===== src/rtl/uart_tx_pkg.sv =====
// Shared definitions for the UART transmit path: FSM states, line levels,
// parity selectors and the per-frame configuration bundle.
package uart_tx_pkg;

    typedef enum logic [2:0] {
        S_IDLE   = 3'd0,
        S_ARM    = 3'd1,
        S_START  = 3'd2,
        S_DATA   = 3'd3,
        S_PARITY = 3'd4,
        S_STOP1  = 3'd5,
        S_STOP2  = 3'd6
    } tx_state_e;

    localparam logic START_BIT = 1'b0;
    localparam logic STOP_BIT  = 1'b1;

    localparam logic PAR_EVEN  = 1'b0;
    localparam logic PAR_ODD   = 1'b1;

    // Frame options captured with the data word. The parity bit itself is
    // stored rather than the parity type, so it is computed once at accept.
    typedef struct packed {
        logic par_en;
        logic par_bit;
        logic stop2;
        logic msb_first;
    } frame_cfg_t;

endpackage


===== src/rtl/uart_parity_gen.sv =====
// Combinational parity generator, shared by the TX frame generator and the
// RX parity checker.
module uart_parity_gen
    import uart_tx_pkg::*;
#(
    parameter int DATA_W = 8
) (
    input  logic [DATA_W-1:0] i_data,
    input  logic              i_par_typ,
    output logic              o_par_bit
);

    // Even parity is the plain XOR reduction; odd parity inverts it.
    always_comb begin
        o_par_bit = (^i_data) ^ (i_par_typ == PAR_ODD);
    end

endmodule


===== src/rtl/uart_tx_frame_gen.sv =====
// UART transmit frame generator: accepts a parallel word over valid/ready,
// then emits start, data, optional parity and one or two stop bits on a
// registered line output, one bit per BIT_TICK. A one-deep pending register
// lets the next frame start directly after the last stop bit.
module uart_tx_frame_gen
    import uart_tx_pkg::*;
#(
    parameter int DATA_W = 8
) (
    input  logic              i_clk,
    input  logic              i_rst,
    input  logic              i_bit_tick,
    input  logic [DATA_W-1:0] i_p_data,
    input  logic              i_data_valid,
    output logic              o_data_ready,
    input  logic              i_par_en,
    input  logic              i_par_typ,
    input  logic              i_stop_2,
    input  logic              i_msb_first,
    output logic              o_tx_out,
    output logic              o_busy,
    output logic              o_frame_done
);

    localparam int              CNT_W    = $clog2(DATA_W);
    localparam logic [CNT_W-1:0] LAST_BIT = CNT_W'(DATA_W - 1);

    // Active frame state
    tx_state_e         r_state;
    logic              r_tx;
    logic              r_done;
    logic              r_live;
    logic [DATA_W-1:0] r_shift;
    logic [CNT_W-1:0]  r_cnt;
    frame_cfg_t        r_cfg;

    // One-deep pending word accepted during the final stop bit
    logic              r_pend_vld;
    logic [DATA_W-1:0] r_pend_data;
    frame_cfg_t        r_pend_cfg;

    logic              w_par_bit;
    frame_cfg_t        w_in_cfg;
    logic              w_final_stop;
    logic              w_ready;
    logic              w_accept;
    logic              w_frame_end;
    logic              w_next_bit;
    logic [DATA_W-1:0] w_shifted;

    uart_parity_gen #(
        .DATA_W (DATA_W)
    ) u_parity (
        .i_data    (i_p_data),
        .i_par_typ (i_par_typ),
        .o_par_bit (w_par_bit)
    );

    // Decode of handshake, final-stop position and the next data bit
    always_comb begin
        w_in_cfg.par_en    = i_par_en;
        w_in_cfg.par_bit   = w_par_bit;
        w_in_cfg.stop2     = i_stop_2;
        w_in_cfg.msb_first = i_msb_first;

        w_final_stop = ((r_state == S_STOP1) && !r_cfg.stop2) || (r_state == S_STOP2);
        // r_live holds ready low while in reset and for no longer
        w_ready      = r_live && ((r_state == S_IDLE) || (w_final_stop && !r_pend_vld));
        w_accept     = i_data_valid && w_ready;
        w_frame_end  = i_bit_tick && w_final_stop;

        w_next_bit   = r_cfg.msb_first ? r_shift[DATA_W-1] : r_shift[0];
        w_shifted    = r_cfg.msb_first ? (r_shift << 1) : (r_shift >> 1);
    end

    // Frame FSM: state, line output, bit counter, shifter and pending slot
    always_ff @(posedge i_clk) begin
        if (i_rst) begin
            r_state     <= S_IDLE;
            r_tx        <= STOP_BIT;
            r_done      <= 1'b0;
            r_live      <= 1'b0;
            r_shift     <= '0;
            r_cnt       <= '0;
            r_cfg       <= '0;
            r_pend_vld  <= 1'b0;
            r_pend_data <= '0;
            r_pend_cfg  <= '0;
        end else begin
            r_live <= 1'b1;
            r_done <= 1'b0;

            // A word accepted mid-frame waits in the pending slot unless the
            // same edge ends the frame, in which case it is launched directly.
            if (w_accept && (r_state != S_IDLE) && !w_frame_end) begin
                r_pend_vld  <= 1'b1;
                r_pend_data <= i_p_data;
                r_pend_cfg  <= w_in_cfg;
            end

            case (r_state)
                S_IDLE: begin
                    // A tick coincident with accept is deliberately ignored
                    if (w_accept) begin
                        r_shift <= i_p_data;
                        r_cfg   <= w_in_cfg;
                        r_state <= S_ARM;
                    end
                end
                S_ARM: begin
                    if (i_bit_tick) begin
                        r_tx    <= START_BIT;
                        r_state <= S_START;
                    end
                end
                S_START: begin
                    if (i_bit_tick) begin
                        r_tx    <= w_next_bit;
                        r_shift <= w_shifted;
                        r_cnt   <= '0;
                        r_state <= S_DATA;
                    end
                end
                S_DATA: begin
                    if (i_bit_tick) begin
                        if (r_cnt == LAST_BIT) begin
                            if (r_cfg.par_en) begin
                                r_tx    <= r_cfg.par_bit;
                                r_state <= S_PARITY;
                            end else begin
                                r_tx    <= STOP_BIT;
                                r_state <= S_STOP1;
                            end
                        end else begin
                            r_tx    <= w_next_bit;
                            r_shift <= w_shifted;
                            r_cnt   <= r_cnt + 1'b1;
                        end
                    end
                end
                S_PARITY: begin
                    if (i_bit_tick) begin
                        r_tx    <= STOP_BIT;
                        r_state <= S_STOP1;
                    end
                end
                S_STOP1, S_STOP2: begin
                    if (i_bit_tick) begin
                        if (!w_final_stop) begin
                            r_tx    <= STOP_BIT;
                            r_state <= S_STOP2;
                        end else begin
                            r_done     <= 1'b1;
                            r_pend_vld <= 1'b0;
                            if (r_pend_vld || w_accept) begin
                                // Back-to-back: skip ARM and the idle bit
                                r_shift <= r_pend_vld ? r_pend_data : i_p_data;
                                r_cfg   <= r_pend_vld ? r_pend_cfg  : w_in_cfg;
                                r_tx    <= START_BIT;
                                r_state <= S_START;
                            end else begin
                                r_tx    <= STOP_BIT;
                                r_state <= S_IDLE;
                            end
                        end
                    end
                end
                default: begin
                    r_tx    <= STOP_BIT;
                    r_state <= S_IDLE;
                end
            endcase
        end
    end

    // Outputs are registered or decoded from registered state only
    always_comb begin
        o_data_ready = w_ready;
        o_tx_out     = r_tx;
        o_busy       = (r_state != S_IDLE);
        o_frame_done = r_done;
    end

endmodule


===== config.mk =====
export PLATFORM = asap7
export DESIGN_NAME = uart_tx_frame_gen
export DESIGN_NICKNAME = d
export VERILOG_FILES = /design/src/rtl/uart_tx_pkg.sv /design/src/rtl/uart_parity_gen.sv /design/src/rtl/uart_tx_frame_gen.sv
export SDC_FILE = /design/constraint.sdc
export NUM_CORES = 1
export LEC_CHECK = 0
export BUFFER_PORTS_ARGS = -buffer_cell BUFx2_ASAP7_75t_R
export CAP_MARGIN = 20
export CORE_MARGIN = 1.2
export CORE_UTILIZATION = 48
export CORNER = TC
export DETAILED_ROUTE_END_ITERATION = 12
export MAX_ROUTING_LAYER = M5
export PLACE_DENSITY = 0.74
export SETUP_SLACK_MARGIN = 40.0
export SYNTH_ARGS = -nofsm -noshare
export SYNTH_HDL_FRONTEND = slang
export SYNTH_SLANG_ARGS = --single-unit

===== constraint.sdc =====
# times in ps, capacitances in fF
create_clock -name i_clk -period 270 [get_ports i_clk]
set_clock_uncertainty 15 [all_clocks]
set_input_delay 40.5 -clock i_clk [delete_from_list [all_inputs] [get_ports i_clk]]
set_output_delay 40.5 -clock i_clk [all_outputs]
set_load 1 [all_outputs]

==> summary.txt, run 1 <==
Run status
  • Outcome: finished with violations
  • Violations in the final reports: negative setup slack

Finish
  • Number of nets at the end of the flow: 331
  • Layout cell share with drive strength beyond 1: 50.95%
  • Syn-to-layout area delta: 30.79%
  • N_diodes: 0
  • Final instance count without filler cells: 374

STA
  • Crit path setup slack, layout: -34.09 ps
  • Worst hold-check slack: 2.437 ps
  • Normalized max-slew margin: 52.96%
  • Actual slew at the worst max-slew pin: 150.5 ps
  • Setup repair after global routing missed its margin: yes
  • Final worst-path cycle share: 112.6%
  • Crit path time final: 304.1 ps
  • Final number of setup-violating endpoints: 31
  • Hold violation total from the final report: 0
  • Fin. max-slew vios: 0
  • Maximum achievable frequency: 3289 MHz

Floorplan
  • X dimension of the die: 10.41 um
  • Die outline area: 108.3 um2
  • Core ar.: 62.15 um2
  • Number of top-level pins: 20
  • Die span in y: 10.41 um
  • Floorplan row count: 29
  • Starting density of the core: 49.52%

Power and ir drop
  • PwrDens: 22,770 mW/mm2
  • Largest voltage drop on the vdd net: 5.815 mV
  • Leak: 40.10 nW
  • Total power after layout: 0.9166 mW

Worst setup path
  • Data arrival, critical path: 329 ps
  • Endpoint required time on the critical path: 295 ps
  • Setup slack, reg-to-reg: -34 ps
  • Critical path capture point type: flip-flop
  • Reg2Reg Capture Point: r_pend_data[5]
  • Reg-to-reg startpoint: r_state[0]
  • Critical path start-end classification: reg2reg
  • Crit path launch type: flip-flop
  • Crit path launch: r_state[0]
  • Worst reg2reg path depth: 6
  • Maximum fanout count along the critical path: 13

Detailed routing
  • Number of iterations in the first detailed-routing pass: 4
  • Via-per-instance ratio: 6.567
  • Residual DRC count: 0
  • Number of design-rule violations left by the first detailed-router iteration: 75
  • Number of nets still failing antenna checks after routing: 0
  • Routed wire per std cell: 1.751 um
  • Wire length after detailed routing: 655 um
  • Detailed-route via count: 2,456

GRT
  • Sum of overflow across all layers after global routing: 0
  • Via count of the first global-routing pass: 2,263
  • Overall fraction of global-route tracks in use: 9.434%
  • Global-route wire length before repair: 1033 um
  • Maximum number of pins on one net before global-route repair: 27

Place
  • Port-buffer cells: 19
  • GP Congestion: 0.5835
  • HPWL reported at the end of detailed placement: 430 um
  • Total placed cells including tap cells: 346

Logic synthesis
  • Fraction of registers with async set or reset after synthesis: 0%
  • Warning count from the yosys run: 1
  • Most common cell in the netlist: DFFHQNx1_ASAP7_75t_R
  • Leading cell types by count after synthesis: DFFHQNx1_ASAP7_75t_R (34), INVx1_ASAP7_75t_R (31), NAND2x1_ASAP7_75t_R (27), AO21x1_ASAP7_75t_R (26), OA211x2_ASAP7_75t_R (25)
  • Share of the synthesized netlist area taken by xor and xnor gates: 5.211%
  • Post-synth net total: 262
  • Area share of the largest cell type after synthesis: 32.21%
  • Synth unique cells: 35
  • Main synth FF type: DFFHQNx1_ASAP7_75t_R
  • Top area cells in the synthesized netlist: DFFHQNx1_ASAP7_75t_R (32%), OA211x2_ASAP7_75t_R (9.5%), NAND2x1_ASAP7_75t_R (7.7%)
  • Average size of a mapped cell: 0.1251 um2
  • Adder-cell share of the synthesized area: 0%
  • Number of instances in the synthesized netlist: 246
  • Top cell type by total area after synthesis: DFFHQNx1_ASAP7_75t_R
  • Compound-gate portion of the synthesized area: 31.45%
  • Cell area after synthesis: 30.78 um2
  • Fraction of the yosys area taken by sequential cells: 32.21%
  • Largest family of logic cells by synthesized area: compound AO/OA/AOI/OAI gates
  • Fraction of the mapped netlist area in simple logic gates: 20.99%
  • Synth Register Bits: 34

Clock tree
  • Clock insertion delay at the later pin of the skew report: 53 ps
  • Root Buffer: BUFx2_ASAP7_75t_R
  • TritonCTS clock tree: built
  • Number of buffers added by the clock tree synthesis step: 5
  • Clock input transition at the sequential cells of the worst setup and hold paths: 37 ps
  • Maximum clock insertion buffer count: 2
  • Depth of the CTS H-tree: 2
  • Clock net sink count: 34

Hold path
  • Path type of the worst min-delay path: in2reg
  • End of the worst hold path: r_pend_data[2]
  • Hold depth: 2
  • Hold Path Origin: i_p_data[2]

Run
  • Number of violations of the max-capacitance limit: 0
-- stage by stage --
stage	area [um2]	worst slack (ps)	TNS [ps]	utilization [%]
2_1_floorplan	31.00	-27.04	-478.9	-
3_3_place_gp	36.14	-30.58	-760.6	58.15
3_5_place_dp	36.14	-34.66	-792.5	58.15
4_1_cts	38.97	-31.32	-756.4	62.70
5_1_grt	40.26	-38.69	-988.5	64.77
6_report	40.26	-34.09	-825.4	64.77
-- critical path, cell delays in order, from the launching register on --
cell	delay, ps
DFFHQNx2_ASAP7_75t_R	82
OR5x1_ASAP7_75t_R	54
AO31x2_ASAP7_75t_R	27
OR3x1_ASAP7_75t_R	36
BUFx10_ASAP7_75t_R	30
NAND2x1_ASAP7_75t_R	13
OA211x2_ASAP7_75t_R	27
-- placed cells by master (no fill, tap or decap), drive strengths merged, types with 9 or more instances in the layout --
cell / count
BUF: 84
OA211: 25
XNOR2: 9
OA21: 9
DFFHQN: 34
AND2: 12
INV: 34
AO21: 26
NOR2: 14
NAND2: 27
-- per-layer routing --
metal  track usage [%]  wire (um)  vias to the layer above
M5               1.831         16                        0
M1                   -          -                      996
M3               14.07        319                      116
M6                   -          0                        0
M2               17.37        267                     1328
M7                   -          0                        -
M4               1.949         51                       16
-- cells by family (layout without fill, tap and decap cells) --
logic type                Yosys count  count (layout)
DFF                                34              34
buffers and inverters              48             118
AOI/OAI and AO/OA                  84              84
xor gates and xnor gates           10              10
and+or+nand+nor                    70              70
-- timing repair --
item | 4_1_cts | 5_1_grt
pin swaps | 4 | 7
endpoints found under the hold margin | 3 | 4
gates cloned | 2 | 0
endpoints found under the setup margin | 33 | 33
resized for setup | 21 | 7
hold buffers | 3 | 4
setup buffers | 5 | 6
-- state kept, by name, summed over array words and instances (netlist names) --
register,count
r_live,1
o_tx_out,1
r_state,3
r_pend_cfg,4
o_frame_done,1
r_cnt,3
r_pend_vld,1
r_pend_data,8
r_cfg,4
r_shift,8
-- report_power, final --
part	leakage, nW	switching [mW]	total (mW)	internal, mW
registers	7.64	0.0322	0.252	0.220
logic	31.0	0.235	0.531	0.296
clock network	1.50	0.0556	0.133	0.0776
-- worst max path at each step --
stage,endpoint,cells past startpoint
floorplan,r_pend_cfg[0],8
global placement,r_shift[6],7
detailed placement,r_shift[2],7
CTS,r_pend_data[5],7
global route,r_pend_data[2],6
finish,r_pend_data[5],6
-- layout make-up --
type	count	area, um2
fillers	314	21.90
multi-input cells	164	18.46
flip-flops and latches	34	9.929
repair buffers	76	7.465
well taps	58	1.691
inverters	34	1.589
clock buffers	8	1.123
Note: power is estimated with default switching activity, not from simulation.
==> run 2, diff against run 1 <==
ABC_AREA = 1   (was default)
PLACE_DENSITY = 0.73   (was 0.74)
==> summary.txt, run 2 <==
Clock tree
  • Clock net sink count: 34
  • Clock input transition at the sequential cells of the worst setup and hold paths: 34 ps
  • Root Buffer: BUFx2_ASAP7_75t_R
  • Number of buffers added by the clock tree synthesis step: 5
  • Depth of the CTS H-tree: 2
  • TritonCTS clock tree: built
  • Clock insertion delay at the later pin of the skew report: 52 ps
  • Maximum clock insertion buffer count: 2

Floorplan
  • X dimension of the die: 10.77 um
  • Core ar.: 67.36 um2
  • Number of top-level pins: 20
  • Starting density of the core: 49.91%
  • Die span in y: 10.77 um
  • Die outline area: 116.0 um2
  • Floorplan row count: 30

Logic synthesis
  • Average size of a mapped cell: 0.1274 um2
  • Largest family of logic cells by synthesized area: compound AO/OA/AOI/OAI gates
  • Area share of the largest cell type after synthesis: 29.49%
  • Synth Register Bits: 34
  • Warning count from the yosys run: 1
  • Adder-cell share of the synthesized area: 0%
  • Leading cell types by count after synthesis: DFFHQNx1_ASAP7_75t_R (34), INVx1_ASAP7_75t_R (33), AO21x1_ASAP7_75t_R (29), AOI21x1_ASAP7_75t_R (29), OAI21x1_ASAP7_75t_R (28)
  • Fraction of the yosys area taken by sequential cells: 29.49%
  • Number of instances in the synthesized netlist: 264
  • Synth unique cells: 30
  • Main synth FF type: DFFHQNx1_ASAP7_75t_R
  • Cell area after synthesis: 33.62 um2
  • Top cell type by total area after synthesis: DFFHQNx1_ASAP7_75t_R
  • Fraction of the mapped netlist area in simple logic gates: 23.46%
  • Top area cells in the synthesized netlist: DFFHQNx1_ASAP7_75t_R (29%), AOI21x1_ASAP7_75t_R (10%), OAI21x1_ASAP7_75t_R (9.7%)
  • Share of the synthesized netlist area taken by xor and xnor gates: 4.814%
  • Most common cell in the netlist: DFFHQNx1_ASAP7_75t_R
  • Compound-gate portion of the synthesized area: 33.22%
  • Post-synth net total: 280
  • Fraction of registers with async set or reset after synthesis: 0%

GRT
  • M2 Use GR: 17.95%
  • Via count of the first global-routing pass: 2,403
  • Gr busiest metal: M2
  • Global-route wire length before repair: 1083 um
  • Sum of overflow across all layers after global routing: 0
  • GR M4 Demand/Resource: 1.747%
  • Overall fraction of global-route tracks in use: 9.438%
  • Maximum number of pins on one net before global-route repair: 23
  • Global routing M3 resource utilization: 13.79%

Detailed routing
  • Number of design-rule violations left by the first detailed-router iteration: 41
  • Detailed-route via count: 2,485
  • Number of iterations in the first detailed-routing pass: 3
  • Via-per-instance ratio: 6.244
  • Routed wire per std cell: 1.633 um
  • Residual DRC count: 0
  • Wire length after detailed routing: 650 um
  • Number of nets still failing antenna checks after routing: 0

STA
  • Actual slew at the worst max-slew pin: 116.6 ps
  • Maximum achievable frequency: 3064 MHz
  • Fin Setup TNS: -1495 ps
  • Crit path time final: 326.4 ps
  • Final worst-path cycle share: 120.9%
  • Normalized max-slew margin: 63.57%
  • Final number of setup-violating endpoints: 33
  • Crit path setup slack, layout: -56.36 ps
  • Fin. max-slew vios: 0
  • Hold violation total from the final report: 0
  • Setup repair after global routing missed its margin: yes

Finish
  • End-of-flow core utilization: 64.42%
  • N_diodes: 0
  • Final instance count without filler cells: 398
  • Commonest non-fill, non-tap cells in the layout: DFFHQNx1_ASAP7_75t_R (32), INVx1_ASAP7_75t_R (31), BUFx3_ASAP7_75t_R (30)
  • Area of all placed cells without fillers: 43.39 um2
  • Layout cell share with drive strength beyond 1: 41.72%
  • FILL cells: 326
  • Number of nets at the end of the flow: 353
  • Most common cell after layout, fill and taps aside: DFFHQNx1_ASAP7_75t_R
  • Syn-to-layout area delta: 29.06%
  • Registers with the highest flip-flop counts: r_pend_data x8, r_shift x8

Power and ir drop
  • Clk pwr share: 8.5%
  • Switching Fraction: 43.43%
  • Proportion of power drawn by combinational gates: 67.7%
  • Int Pwr: 0.6433 mW
  • P_sw: 0.4939 mW
  • Largest voltage drop on the vdd net: 6.463 mV
  • PwrDens: 26,210 mW/mm2
  • Leak: 41.09 nW
  • Sequential cell fraction of total power: 23.7%

Place
  • GP Congestion: 0.6543
  • HPWL reported at the end of detailed placement: 477.2 um
  • Total placed cells including tap cells: 370
  • Placed cell area: 39.38 um2
  • Port-buffer cells: 19

Hold path
  • Path type of the worst min-delay path: in2reg
  • Hold Path Origin: i_msb_first
  • Hold depth: 4
  • End of the worst hold path: r_pend_cfg[0]

Worst setup path
  • Worst reg2reg path depth: 11
  • Maximum fanout count along the critical path: 4
  • Endpoint required time on the critical path: 300 ps
  • Reg2Reg Capture Point: r_state[2]
  • Setup slack, reg-to-reg: -56 ps
  • Data arrival, critical path: 356 ps
  • Critical path start-end classification: reg2reg
  • Reg-to-reg startpoint: r_state[1]
  • Crit path launch type: flip-flop
  • Critical path capture point type: flip-flop

Run status
  • Violations in the final reports: negative setup slack
  • Outcome: finished with violations

Run
  • Number of violations of the max-capacitance limit: 0
[run 2: power groups by stage]
stage               registers [mW]  clock network, mW  logic, mW
floorplan                    0.270                  0      0.513
global placement             0.278                  0      0.650
detailed placement           0.279                  0      0.652
CTS                          0.269             0.0971      0.734
global route                 0.273              0.101      0.804
finish                       0.270             0.0972      0.770
[run 2: what timing repair did]
action	CTS	global route
pin swaps	30	10
endpoints found under the setup margin	34	34
gates cloned	0	1
hold buffers	4	0
hold endpoints to repair	4	0
setup buffers	12	3
resized for setup	18	18
[run 2: logic make-up (layout without fill, tap and decap cells)]
logic type / Yosys count / in the layout
compound gates: 103 / 103
xor+xnor: 10 / 10
buf+inv: 47 / 121
flops: 34 / 34
simple gates: 70 / 70
[run 2: through the flow]
step | worst slack (ps) | hold slack, ps | power, mW
2_1_floorplan | -28.86 | 28.07 | 0.7825
3_3_place_gp | -36.18 | 36.92 | 0.9285
3_5_place_dp | -38.24 | 37.89 | 0.9308
4_1_cts | -50.64 | 7.273 | 1.101
5_1_grt | -63.92 | 6.781 | 1.178
6_report | -56.36 | 8.814 | 1.137
[run 2: worst max path at each step]
stage	start	endpoint	slack [ps]	depth (start not counted)
3_3_place_gp	r_state[0]	r_shift[0]	-36	8
6_report	r_state[1]	r_state[2]	-56	11
2_1_floorplan	r_state[0]	r_pend_data[0]	-29	10
4_1_cts	r_state[1]	r_state[2]	-51	11
5_1_grt	r_state[0]	r_shift[4]	-64	10
3_5_place_dp	r_state[1]	r_cfg[3]	-38	9
[run 2: cell type report]
cell class	count	area, um2	area share (%)
tap	60	1.750	4.032
sequential	34	9.944	22.92
multi-input combinational	183	21.33	49.16
timing repair inverter	1	0.1021	0.2352
inverter	36	1.779	4.099
timing repair buffer	76	7.727	17.81
clock buffer	8	0.7582	1.747
[run 2: routing by layer]
layer / wire, um / vias to the layer above
M3: 302 / 128
M5: 13 / 0
M7: 0 / -
M2: 284 / 1323
M4: 49 / 11
M6: 0 / 0
M1: - / 1023
[run 2: critical path: stages (launching register included)]
cell	delay, ps
DFFHQNx1_ASAP7_75t_R	64
BUFx6f_ASAP7_75t_R	26
BUFx6f_ASAP7_75t_R	17
XNOR2x1_ASAP7_75t_R	24
NOR2x2_ASAP7_75t_R	20
BUFx6f_ASAP7_75t_R	22
NOR2x2_ASAP7_75t_R	14
OA21x2_ASAP7_75t_R	38
NAND2x2_ASAP7_75t_R	22
NOR2x2_ASAP7_75t_R	16
AOI21x1_ASAP7_75t_R	13
OA21x2_ASAP7_75t_R	24
==> run 3, diff against run 2 <==
SKIP_CTS_REPAIR_TIMING = 1   (was default)
==> summary.txt, run 3 (same netlist as run 2, synthesis figures left out) <==
Clock tree
  • Depth of the CTS H-tree: 2
  • Maximum clock insertion buffer count: 2
  • Number of buffers added by the clock tree synthesis step: 5
  • Clock net sink count: 34
  • TritonCTS clock tree: built
  • Root Buffer: BUFx2_ASAP7_75t_R
  • Clock input transition at the sequential cells of the worst setup and hold paths: 34 ps
  • Clock insertion delay at the later pin of the skew report: 52 ps

Worst setup path
  • Endpoint required time on the critical path: 215 ps
  • Critical-path cell list: BUFx3 -> XOR2x2 -> NAND2x2 -> NOR3x1 -> OAI21x1 -> BUFx3 -> INVx2 -> BUFx3
  • Data arrival, critical path: 279 ps
  • Cell repeated most along the worst path: BUFx3_ASAP7_75t_R
  • Crit path launch type: flip-flop
  • Cell with the largest stage delay on the worst path: DFFHQNx1_ASAP7_75t_R
  • Critical path start-end classification: reg2out
  • Setup slack, reg-to-reg: -60 ps
  • Critical path capture point type: primary output
  • Reg-to-reg startpoint: r_state[0]
  • Maximum fanout count along the critical path: 5
  • Max incr delay on CP: 71 ps
  • Reg2Reg Capture Point: r_state[2]
  • Worst reg2reg path depth: 10

Detailed routing
  • Detailed-route via count: 2,451
  • Wire length after detailed routing: 622 um
  • Number of iterations in the first detailed-routing pass: 4
  • Number of design-rule violations left by the first detailed-router iteration: 50
  • Number of nets still failing antenna checks after routing: 0
  • Via-per-instance ratio: 6.285
  • Residual DRC count: 0
  • Routed wire per std cell: 1.595 um

STA
  • Normalized max-slew margin: 63.65%
  • Hold violation total from the final report: 0
  • Fin Setup TNS: -1450 ps
  • Final worst-path cycle share: 123.9%
  • Final number of setup-violating endpoints: 33
  • Crit path time final: 334.6 ps
  • Maximum achievable frequency: 2989 MHz
  • Crit path setup slack, layout: -64.58 ps
  • Actual slew at the worst max-slew pin: 116.3 ps
  • Setup repair after global routing missed its margin: yes
  • Fin. max-slew vios: 0

Finish
  • N_diodes: 0
  • Syn-to-layout area delta: 23.38%
  • Most common cell after layout, fill and taps aside: BUFx3_ASAP7_75t_R
  • Commonest non-fill, non-tap cells in the layout: BUFx3_ASAP7_75t_R (38), DFFHQNx1_ASAP7_75t_R (32), INVx1_ASAP7_75t_R (30)
  • Number of nets at the end of the flow: 345
  • Registers with the highest flip-flop counts: r_pend_data x8, r_shift x8
  • Layout cell share with drive strength beyond 1: 40.00%
  • Area of all placed cells without fillers: 41.48 um2

Floorplan
  • Die outline area: 116.0 um2
  • Die span in y: 10.77 um
  • Core ar.: 67.36 um2
  • X dimension of the die: 10.77 um
  • Floorplan row count: 30
  • Starting density of the core: 49.91%
  • Number of top-level pins: 20

GRT
  • Overall fraction of global-route tracks in use: 9.031%
  • Global-route wire length before repair: 1039 um
  • Sum of overflow across all layers after global routing: 0
  • Via count of the first global-routing pass: 2,317
  • Maximum number of pins on one net before global-route repair: 23

Place
  • Placed cell area: 39.38 um2
  • GP Congestion: 0.6543
  • Setup slack at placement: -38.24 ps
  • HPWL reported at the end of detailed placement: 477.2 um
  • Port-buffer cells: 19

Power and ir drop
  • Leak: 37.27 nW
  • PwrDens: 25,590 mW/mm2
  • Largest voltage drop on the vdd net: 5.964 mV

Run status
  • Violations in the final reports: negative setup slack
  • Outcome: finished with violations

Hold path
  • Hold Path Origin: i_msb_first
  • Path type of the worst min-delay path: in2reg
  • End of the worst hold path: r_pend_cfg[0]
  • Hold depth: 4

Run
  • Number of violations of the max-capacitance limit: 0
## run 3: cell count changes in the layout (fill, tap and decap cells not counted), sizes merged
cell	before	now
BUF	84	77
INV	37	36
## run 3: routing by layer
metal	vias up	part of all wire, %	GRT usage (%)	wire length [um]
M2	1332	45	17.56	279
M6	0	0	-	0
M1	1007	-	-	-
M4	10	7.1	1.533	44
M7	-	0	-	0
M5	0	1.8	1.664	11
M3	102	46	12.94	287
## run 3: worst max-delay path by stage
stage,from,end
2_1_floorplan,r_state[0],r_pend_data[0]
3_3_place_gp,r_state[0],r_shift[0]
3_5_place_dp,r_state[1],r_cfg[3]
4_1_cts,r_state[1],o_data_ready
5_1_grt,r_state[1],o_data_ready
6_report,r_state[1],o_data_ready
## run 3: final cells by class
class,instances,area [um2]
flip-flops and latches,34,9.944
multi-input cells,183,21.04
well taps,60,1.750
fillers,339,25.88
clock buffers,8,0.7582
inverters,36,1.750
repair buffers,69,6.240
## run 3: power breakdown
| group | internal [mW] | switching (mW) |
|---|---|---|
| Clock | 0.0446 | 0.0520 |
| Combinational | 0.312 | 0.384 |
| Sequential | 0.232 | 0.0381 |
| Total | 0.588 | 0.474 |
## run 3: worst max-delay path: cells and delay by family, from the launching register on
family          cells  cell delay, ps
flops               1              71
compound gates      1              20
xor+xnor            1              29
simple gates        2              34
buf+inv             4              72
## run 3: stage by stage
| step | hold slack [ps] | cells | power [mW] | utilization [%] |
|---|---|---|---|---|
| after global placement | 36.92 | 370 | 0.9285 | 58.46 |
| after detailed placement | 37.89 | 370 | 0.9308 | 58.46 |
| after global routing | 6.330 | 390 | 1.101 | 61.58 |
| after CTS | -9.442 | 378 | 1.022 | 59.59 |
| final | 8.533 | 390 | 1.062 | 61.58 |
| after floorplan | 28.07 | 264 | 0.7825 | - |
